==> src/rtl/flow_pkg.sv <==
// Shared constants, FSM state type and clamp helper for the flow-rate block.
// Build option: define FLOW_GLITCH_FILTER_EN to add the input stability filter.
package flow_pkg;

  localparam int FLOW_W   = 6;
  localparam int FLOW_MAX = 63;
  localparam int UNIT_W   = 7;

  localparam logic [UNIT_W-1:0] UNIT_MAX = 7'd63;
  localparam logic [UNIT_W-1:0] UNIT_SAT = 7'd64;

  typedef enum logic {
    IDLE    = 1'b0,
    MEASURE = 1'b1
  } flow_state_t;

  function automatic logic [FLOW_W-1:0] clamp_units(
    input logic [UNIT_W-1:0] units
  );
    if (units > UNIT_MAX) begin
      return FLOW_W'(FLOW_MAX);
    end
    return units[FLOW_W-1:0];
  endfunction

endpackage

==> src/rtl/flow_pulse_sync.sv <==
// Sensor pulse conditioning: 2-flop synchronizer, optional stability filter
// (FLOW_GLITCH_FILTER_EN) and registered rising-edge detector.
module flow_pulse_sync (
  input  logic clk,
  input  logic rst,
  input  logic pulse_in,
  output logic edge_pulse
);

  logic sync_a;
  logic sync_b;

  // Two-stage synchronizer for the asynchronous sensor input.
  always_ff @(posedge clk) begin
    if (rst) begin
      sync_a <= 1'b0;
      sync_b <= 1'b0;
    end else begin
      sync_a <= pulse_in;
      sync_b <= sync_a;
    end
  end

`ifdef FLOW_GLITCH_FILTER_EN
  logic hist_a;
  logic hist_b;
  logic level;
  logic all_hi;
  logic all_lo;

  assign all_hi = sync_b & hist_a & hist_b;
  assign all_lo = ~(sync_b | hist_a | hist_b);

  // Level follows the input only after 3 equal samples; rise gives the edge.
  always_ff @(posedge clk) begin
    if (rst) begin
      hist_a     <= 1'b0;
      hist_b     <= 1'b0;
      level      <= 1'b0;
      edge_pulse <= 1'b0;
    end else begin
      hist_a     <= sync_b;
      hist_b     <= hist_a;
      edge_pulse <= all_hi & ~level;
      if (all_hi) begin
        level <= 1'b1;
      end else if (all_lo) begin
        level <= 1'b0;
      end
    end
  end
`else
  logic prev;

  // Rising edge of the synced level, registered to a one-cycle pulse.
  always_ff @(posedge clk) begin
    if (rst) begin
      prev       <= 1'b0;
      edge_pulse <= 1'b0;
    end else begin
      prev       <= sync_b;
      edge_pulse <= sync_b & ~prev;
    end
  end
`endif

endmodule

==> src/rtl/flow_rate_counter.sv <==
// Gated pulse counter producing a saturating 6-bit L/min flow rate.
// Build option: FLOW_GLITCH_FILTER_EN enables the input stability filter.
module flow_rate_counter
  import flow_pkg::*;
#(
  parameter int GATE_CYCLES = 1000,
  parameter int PULSE_DIV   = 1
) (
  input  logic              clk,
  input  logic              rst,
  input  logic              enable,
  input  logic              pulse_in,
  output logic [FLOW_W-1:0] flow_rate,
  output logic              flow_valid,
  output logic              saturated
);

  localparam int GW = $clog2(GATE_CYCLES);
  localparam int PW = $clog2(PULSE_DIV + 1);

  localparam logic [GW-1:0] GATE_LAST = GW'(GATE_CYCLES - 1);
  localparam logic [PW-1:0] DIV_LAST  = PW'(PULSE_DIV - 1);

  flow_state_t state;
  flow_state_t next_state;

  logic              edge_pulse;
  logic [GW-1:0]     gate;
  logic [PW-1:0]     pre;
  logic [UNIT_W-1:0] units;
  logic [UNIT_W-1:0] units_nx;
  logic              run;
  logic              window_end;
  logic              pre_wrap;

  flow_pulse_sync u_sync (
    .clk        (clk),
    .rst        (rst),
    .pulse_in   (pulse_in),
    .edge_pulse (edge_pulse)
  );

  // FSM state register.
  always_ff @(posedge clk) begin
    if (rst) begin
      state <= IDLE;
    end else begin
      state <= next_state;
    end
  end

  // Next state: enable starts a run, any low sample aborts it.
  always_comb begin
    next_state = state;
    unique case (state)
      IDLE:    if (enable)  next_state = MEASURE;
      MEASURE: if (!enable) next_state = IDLE;
    endcase
  end

  // Run qualifier, window end and the unit count including this cycle's edge.
  always_comb begin
    run        = (state == MEASURE) && enable;
    window_end = run && (gate == GATE_LAST);
    pre_wrap   = edge_pulse && (pre == DIV_LAST);
    units_nx   = units;
    if (pre_wrap && (units != UNIT_SAT)) begin
      units_nx = units + 7'd1;
    end
  end

  // Gate, prescaler and unit counters; cleared outside a run and per window.
  always_ff @(posedge clk) begin
    if (rst || !run || window_end) begin
      gate  <= '0;
      pre   <= '0;
      units <= '0;
    end else begin
      gate  <= gate + 1'b1;
      units <= units_nx;
      if (pre_wrap) begin
        pre <= '0;
      end else if (edge_pulse) begin
        pre <= pre + 1'b1;
      end
    end
  end

  // Publish the finished window with a one-cycle strobe.
  always_ff @(posedge clk) begin
    if (rst) begin
      flow_rate  <= '0;
      saturated  <= 1'b0;
      flow_valid <= 1'b0;
    end else begin
      flow_valid <= window_end;
      if (window_end) begin
        flow_rate <= clamp_units(units_nx);
        saturated <= (units_nx > UNIT_MAX);
      end
    end
  end

endmodule

==> config.mk <==
export PLATFORM = asap7
export DESIGN_NAME = flow_rate_counter
export DESIGN_NICKNAME = d
export VERILOG_FILES = /design/src/rtl/flow_pkg.sv /design/src/rtl/flow_pulse_sync.sv /design/src/rtl/flow_rate_counter.sv
export SDC_FILE = /design/constraint.sdc
export NUM_CORES = 1
export LEC_CHECK = 0
export ABC_AREA = 1
export BUFFER_PORTS_ARGS = -buffer_cell BUFx2_ASAP7_75t_R
export CAP_MARGIN = 15
export CORE_MARGIN = 0.75
export CORE_UTILIZATION = 40
export CORNER = TC
export CTS_CLUSTER_SIZE = 30
export DETAILED_ROUTE_END_ITERATION = 6
export GPL_TIMING_DRIVEN = 0
export PLACE_DENSITY = 0.69
export SYNTH_ARGS = -nofsm -noshare
export SYNTH_HDL_FRONTEND = slang
export SYNTH_SLANG_ARGS = --single-unit
==> constraint.sdc <==
# times in ps, capacitances in fF
create_clock -name clk -period 293 [get_ports clk]
set_input_delay 14.65 -clock clk [delete_from_list [all_inputs] [get_ports clk]]
set_output_delay 14.65 -clock clk [all_outputs]
set_load 3 [all_outputs]
---- Word-level counts from Yosys, hierarchy flattened ----
Index checks and enable logic that the tools add are counted.
storage, ports and cells
  word-level logic and storage cells ...... 35
  output and inout bits ................... 8
  bits of input ports ..................... 4
  register bits ........................... 31
operators by class
  eq/ne operators ......................... 2
  magnitude comparators ................... 1
  bitwise gates (word level) .............. 3
  add/sub/neg operators ................... 3
  reduce and logical (&&, ||, !) cells .... 8
  muxes and demuxes ....................... 7
operators by type and width
  cell                     number
  $mux W6                  2
  $add A10 B1 Y10 const B  1
  $eq A10 B10 Y1 const B   1
  $add A7 B1 Y7 const B    1
  $gt A7 B6 Y1 const B     1
  $mux W7                  1
  $ne A7 B7 Y1 const B     1
  $logic_and A1 B1 Y1      4
  $mux W1                  4
  $logic_or A1 B1 Y1       2
  $not A1 Y1               2
  $reduce_or A2 Y1         1
  $add A1 B1 Y1 const B    1
  $and A1 B1 Y1            1
  $logic_not A1 Y1         1

---- Logic depth before layout (Yosys ltp) ----
Gate-level depths: netlist (run 1).
  word-level depth ........................ 9
  mapped depth ............................ 9
  gate-level depth less buffers ........... 9

---- Hierarchy ----
A second synthesis (run 1) with hierarchy kept.
second synthesis, totals
  cell total of the unflattened synthesis .. 170
  area, all modules ....................... 22.234 µm²
modules (own cells, without submodules)
  module             area each (µm²)  times used  cells each
  flow_rate_counter  20.514           1           159
  flow_pulse_sync    1.720            1           11

---- Worst setup path before layout (run 1) ----
OpenSTA, ideal clock, no wires.
  path kind ............................... register -> register
  start ................................... reg units[3]
  end ..................................... reg units[6]
  stages on the path, launching flop included .. 7
  data arrival time ....................... 228.1 ps
  slack ................................... 44.5 ps
  path through ............................ DFFHQNx1 > NAND2x2 > NOR2x1 > AOI21x1 > INVx5 > OAI21x1 > AND3x1
between the ends
  longest elaborated chain between the ends .. 3
RTL lines
  item                                                   line                     RTL
  from (decl)                                            flow_rate_counter.sv:30  logic [UNIT_W-1:0] units;
  from (signal assigned)                                 flow_rate_counter.sv:80  units <= units_nx;
  branches (longest 2 deep; another with $add A7 B1 Y7)  n/a
  $mux W7 *                                              flow_rate_counter.sv:67  if (pre_wrap && (units != UNIT_SAT)) begin
Mark *: on every way between the ends.
A chain may end at the register's enable or synchronous reset.

---- Worst setup path after layout (run 1) ----
  start ................................... reg units[3]
  end ..................................... reg saturated
between the ends
  longest elaborated chain between the ends .. 4
RTL lines
  item                                                   line                     RTL
  branches (longest 2 deep; another with $add A7 B1 Y7)  n/a
  $mux W7 *                                              flow_rate_counter.sv:67
  $gt A7 B6 Y1 *                                         flow_rate_counter.sv:99  saturated <= (units_nx > UNIT_MAX);
  to (signal assigned)                                   flow_rate_counter.sv:99
  to (decl)                                              flow_rate_counter.sv:15  output logic saturated
Marks and branches as above.

==> results of run 1 <==
cells in the mapped netlist, drive strengths merged:
cell | count | area, µm²
AND3 | 9 | 0.787
INV | 28 | 1.28
NAND3 | 4 | 0.773
AND4 | 3 | 0.306
OA21 | 1 | 0.102
BUF | 2 | 0.160
NOR2 | 27 | 2.48
XOR2 | 4 | 0.642
NOR3 | 3 | 0.481
DFFHQN | 31 | 9.04
NAND2 | 18 | 1.87
OR2 | 1 | 0.0875
XNOR2 | 1 | 0.160
AOI21 | 11 | 1.28
AND2 | 6 | 0.525
OR4 | 2 | 0.204
AO21 | 7 | 0.612
OAI21 | 11 | 1.28
OA211 | 1 | 0.117
kinds of logic (layout without fill, tap and decap cells):
logic type,Yosys count,after routing,share of synthesized area [%]
buffers and inverters,30,52,6.50
AND/OR/NAND/NOR,73,73,33.8
AO/OA/AOI/OAI,31,31,15.3
flip-flops,31,31,40.7
XOR/XNOR,5,5,3.61
layer usage:
metal,track usage [%],routed length (µm),vias up
M7,0,0,-
M6,0,0,0
M5,2.37,11,0
M4,1.84,12,16
M3,10.3,150,29
M2,10.0,116,674
M1,-,-,579
flip-flops by register name (all words and copies together), names as in the netlist:
name and cells:
flow_valid 1, saturated 1, gate 10, u_sync.sync_a 1, u_sync.sync_b 1, u_sync.prev 1
state 1, pre 1, flow_rate 6, units 7, u_sync.edge_pulse 1
report_power, final:
group	leakage, nW	switching, W	internal, W
clock	0.784	0.0000400	0.0000378
sequential	6.81	0.000000666	0.000125
combinational	14.0	0.00000445	0.00000286
total	21.6	0.0000451	0.000166
critical path, stage by stage (launching register included):
cell and delay (ps):
DFFHQNx1 77, NAND2x2 23, NOR2x1 14, AOI21x1 53
AO21x1 37, AOI21x1 26, NOR2x1 17
through the flow:
step                      hold WS (ps)  setup slack (ps)  instance area, µm²  std cells
after floorplan                   21.7              44.5                22.2        170
after global placement            38.6              28.6                24.5        234
after detailed placement          38.7              28.1                24.5        234
after CTS                         4.74              29.5                25.5        246
after global routing              3.72              17.1                25.5        246
final                             5.63              31.9                25.5        246
cell type report:
cell class                 instances  area, µm²  share of cell area, %
inverter                          28       1.28                   5.02
timing repair buffer              15       1.09                   4.28
sequential                        31       9.04                   35.4
buffer                             2      0.160                  0.628
tap                               54       1.57                   6.16
multi-input combinational        109       11.7                   45.8
clock buffer                       7      0.685                   2.68
cells in the final DEF (no fill, tap or decap):
cell      netlist  final
OR4x1           2      2
DFFHQNx1       31     31
AND4x1          3      3
OR2x2           1      1
OA211x2         1      1
OAI21x1        11     11
OA21x2          1      1
INVx1          27     27
NOR3x1          3      3
NAND3x1         3      3
AOI21x1        11     11
INVx5           1      1
AND3x1          9      9
NOR2x2          2      2
NAND2x2         5      5
AO21x1          7      7
BUFx10          0      1
AND2x2          6      6
XNOR2x2         1      1
NOR2x1         25     25
BUFx3           1      1
NAND2x1        13     13
XOR2x2          4      4
BUFx2           1     21
BUFx4f          0      1
NAND3x2         1      1
worst max path at each step:
stage          cells after the start  startpoint  slack [ps]      endpoint
6_report                           6    units[3]          32     saturated
4_1_cts                            7    units[4]          29  flow_rate[3]
5_1_grt                            7    units[3]          17  flow_rate[3]
3_5_place_dp                       7    units[3]          28  flow_rate[3]
2_1_floorplan                      6    units[3]          45      units[6]
3_3_place_gp                       6    units[3]          29      units[6]
==> impl_metrics.env, run 1 <==
export IMPL_cts_htree_levels=2
export IMPL_die_y_um=8.95
export IMPL_power_total_w=0.000211
export IMPL_setup_tns_ps=0
export IMPL_synth_distinct_cells=24
export IMPL_io_buffers=10
export IMPL_fin_util_pct=47.4
export IMPL_die_w_um=8.95
export IMPL_diodes=0
export IMPL_cts_hold_buffers=5
export IMPL_rrSetupSlack_ps=32
export IMPL_grt_max_degree=11
export IMPL_routed_wl_um=291
export IMPL_clk_latency_ps=50
export IMPL_syn_nets=174
export IMPL_r2r_start="units[3]"
export IMPL_cts_buffers=5
export IMPL_vias=1298
export IMPL_hpwl_um=235
export IMPL_hold_depth=3
export IMPL_hold_viol=0
export IMPL_worst_setup_path_end_kind="register"
export IMPL_worst_r2r_endpoint="saturated"
export IMPL_ant_nets=0
export IMPL_cap_viol_max_count=0
export IMPL_arrival_ps=298
export IMPL_clock_sinks=31
export IMPL_rows=27
export IMPL_dieArea_um2=80.1
export IMPL_grt_overflow=0
export IMPL_slew_headroom_pct=67.0
export IMPL_cts_root_buf="BUFx2"
export IMPL_rsz0062_at_grt="no"
export IMPL_syn_inst=170
export IMPL_period_minus_slack_ps=261
export IMPL_drv_slew=0
export IMPL_path_clk_slew_ps=28
export IMPL_worstHoldStart="rst"
export IMPL_grt_pass1_vias=1253
export IMPL_critPathMaxFanout=9
export IMPL_grt_first_pass_wirelength_um=499
export IMPL_yosysWarnings=1
export IMPL_finClkSkew_ps=3.99
export IMPL_hold_class="primary input to register"
export IMPL_cp_start_kind="register"
export IMPL_worst_slew_pin_slew_ps=106
export IMPL_drive_gt1_share_pct=24.5
export IMPL_coreArea_um2=53.9
export IMPL_num_fill_cells=289
export IMPL_drt_iter0_markers=14
export IMPL_leakagePower_nw=21.6
export IMPL_vias_per_cell=5.28
export IMPL_drc_errors=0
export IMPL_ys_ff_latch=31
export IMPL_syn2layout_area_growth_pct=15.1
export IMPL_worstRegToRegCells=6
export IMPL_period_share_pct=89.1
export IMPL_syn_area_per_cell_um2=0.131
export IMPL_vdd_drop_max_uv=1770
export IMPL_cts_tree="built"
export IMPL_cp_data_required_time_ps=329
export IMPL_post_cts_resized=0
export IMPL_cts_buffer_depth=2
export IMPL_first_pass_iters=2
export IMPL_synth_seq_area_share_pct=40.7
export IMPL_initial_core_util_pct=41.1
export IMPL_grt_total_usage_pct=5.05
export IMPL_critical_path_class="register to register"
export IMPL_power_density_nw_per_um2=8250
export IMPL_status="finished clean"
export IMPL_pin_count=12
export IMPL_post_drt_wl_per_cell_um=1.18
export IMPL_netlist_area_um2=22.2
export IMPL_final_setup_viol_count=0
export IMPL_cts_setup_buffers=0
export IMPL_place_gp_congestion=0.528
export IMPL_clock_fmax_mhz=3830
export IMPL_finalNetCount=196
export IMPL_hold_end="u_sync.sync_b"
Note: power is estimated with default switching activity, not from simulation.
==> run 2: changes to the inputs <==
ABC_CLOCK_PERIOD_IN_PS = 293   (was not set)
CORE_MARGIN = 0.5   (was 0.75)
PLACE_DENSITY = not set   (was 0.69)
==> impl_metrics.env, run 2 (same netlist as run 1, synthesis figures left out) <==
export IMPL_status="finished clean"
export IMPL_io_buffers=10
export IMPL_hold_class="primary input to register"
export IMPL_syn2layout_area_growth_pct=14.0
export IMPL_cts_buffer_depth=2
export IMPL_power_density_nw_per_um2=7630
export IMPL_hold_depth=3
export IMPL_fin_area_um2=25.3
export IMPL_diodes=0
export IMPL_finClkSkew_ps=4.65
export IMPL_regMostFlops="gate"
export IMPL_grt_overflow=0
export IMPL_vdd_drop_max_uv=1750
export IMPL_wl_m2_um=126
export IMPL_reg_top3="gate x10, units x7, flow_rate x6"
export IMPL_crit_top_cell="AOI21x1"
export IMPL_cap_viol_max_count=0
export IMPL_max_stage_delay_ps=77
export IMPL_multiInputGateArea_um2=11.7
export IMPL_worst_slew_pin_slew_ps=109
export IMPL_grt_total_usage_pct=6.55
export IMPL_arrival_ps=300
export IMPL_first_pass_iters=2
export IMPL_cp_data_required_time_ps=328
export IMPL_fin_util_pct=46.9
export IMPL_place_gp_congestion=0.489
export IMPL_largest_reg_flops=10
export IMPL_dieArea_um2=71.4
export IMPL_ant_nets=0
export IMPL_cts_tree="built"
export IMPL_drv_slew=0
export IMPL_path_clk_slew_ps=29
export IMPL_setup_tns_ps=0
export IMPL_top_layer_used="M5"
export IMPL_critPathMaxFanout=9
export IMPL_grt_first_pass_wirelength_um=568
export IMPL_die_y_um=8.45
export IMPL_cts_root_buf="BUFx2"
export IMPL_period_share_pct=90.4
export IMPL_rows=27
export IMPL_rsz0062_at_grt="no"
export IMPL_layout_commonest_cell="DFFHQNx1"
export IMPL_critical_path_class="register to register"
export IMPL_drive_gt1_share_pct=24.1
export IMPL_rrSetupSlack_ps=28
export IMPL_dp_cells=234
export IMPL_drt_iter0_markers=19
export IMPL_cts_htree_levels=2
export IMPL_route_m4_wl_um=12
export IMPL_worst_setup_path_end_kind="register"
export IMPL_coreArea_um2=53.9
export IMPL_power_total_w=0.000193
export IMPL_die_w_um=8.45
export IMPL_vias_per_cell=5.47
export IMPL_period_minus_slack_ps=265
export IMPL_grt_pass1_vias=1336
export IMPL_vias=1341
export IMPL_leakagePower_nw=21.3
export IMPL_worstRegToRegCells=6
export IMPL_final_cell_mix="DFFHQNx1 (31), INVx1 (27), NOR2x1 (25), BUFx2 (22), NAND2x1 (13)"
export IMPL_slew_headroom_pct=66.0
export IMPL_finalNonFillerCells=245
export IMPL_register_area_um2=9.04
export IMPL_path_cells="NAND2x2, NOR2x1, AOI21x1, AO21x1, AOI21x1, AOI21x1"
export IMPL_grt_max_degree=11
export IMPL_clk_latency_ps=49
export IMPL_cts_buffers=5
export IMPL_final_setup_viol_count=0
export IMPL_drc_errors=0
export IMPL_slowest_stage="DFFHQNx1"
export IMPL_pin_count=12
export IMPL_hold_viol=0
export IMPL_finalNetCount=196
export IMPL_num_fill_cells=281
export IMPL_clock_fmax_mhz=3780
export IMPL_cp_start_kind="register"
export IMPL_clock_sinks=31
export IMPL_hpwl_um=254
export IMPL_initial_core_util_pct=41.1
export IMPL_post_dp_cell_area_um2=24.5
export IMPL_route_m3_wl_um=167
export IMPL_post_drt_wl_per_cell_um=1.31
export IMPL_routed_wl_um=320
## run 2: cell count changes in the layout (fill, tap and decap cells not counted)
cell    delta
BUFx10     -1
BUFx2      +1
BUFx4f     -1
## run 2: worst paths after layout
check,start,endpoint
max,units[3],flow_rate[0]
min,rst,u_sync.sync_b
max reg2reg,units[3],flow_rate[0]
min reg2reg,u_sync.sync_b,u_sync.prev
## run 2: routing by layer
layer / vias up / track usage (%)
M1: 578 / -
M2: 717 / 13.4
M3: 30 / 13.4
M4: 16 / 2.29
M5: 0 / 2.83
M6: 0 / 0
M7: - / 0
## run 2: worst max-delay path, delay by kind of cell (launching register included)
family,cells,cell delay (ps)
flip-flops,1,77
AND/OR/NAND/NOR,2,37
AO/OA/AOI/OAI,4,133
## run 2: where the power goes
| group | switching [W] | internal (W) |
|---|---|---|
| Clock | 0.0000389 | 0.0000209 |
| Combinational | 0.00000448 | 0.00000286 |
| Sequential | 0.000000690 | 0.000125 |
## run 2: layout make-up
| type | count | area share (%) |
|---|---|---|
| Tap cell | 54 | 6.22 |
| Buffer | 2 | 0.634 |
| Clock buffer | 6 | 1.73 |
| Multi-Input combinational cell | 109 | 46.3 |
| Inverter | 28 | 5.07 |
| Sequential cell | 31 | 35.7 |
| Timing Repair Buffer | 15 | 4.32 |
## run 2: through the flow
stage          hold slack [ps]  setup WS (ps)
4_1_cts                   6.33           26.6
5_1_grt                   5.57           16.4
6_report                  6.61           28.2
3_5_place_dp              38.9           25.7
2_1_floorplan             21.7           44.5
3_3_place_gp              38.6           29.8
## run 2: repair_timing
item	4_1_cts	5_1_grt
gates resized for setup	0	0
setup endpoints to repair	0	0
setup buffers	0	0
hold endpoints to repair	5	0
hold buffers	5	0
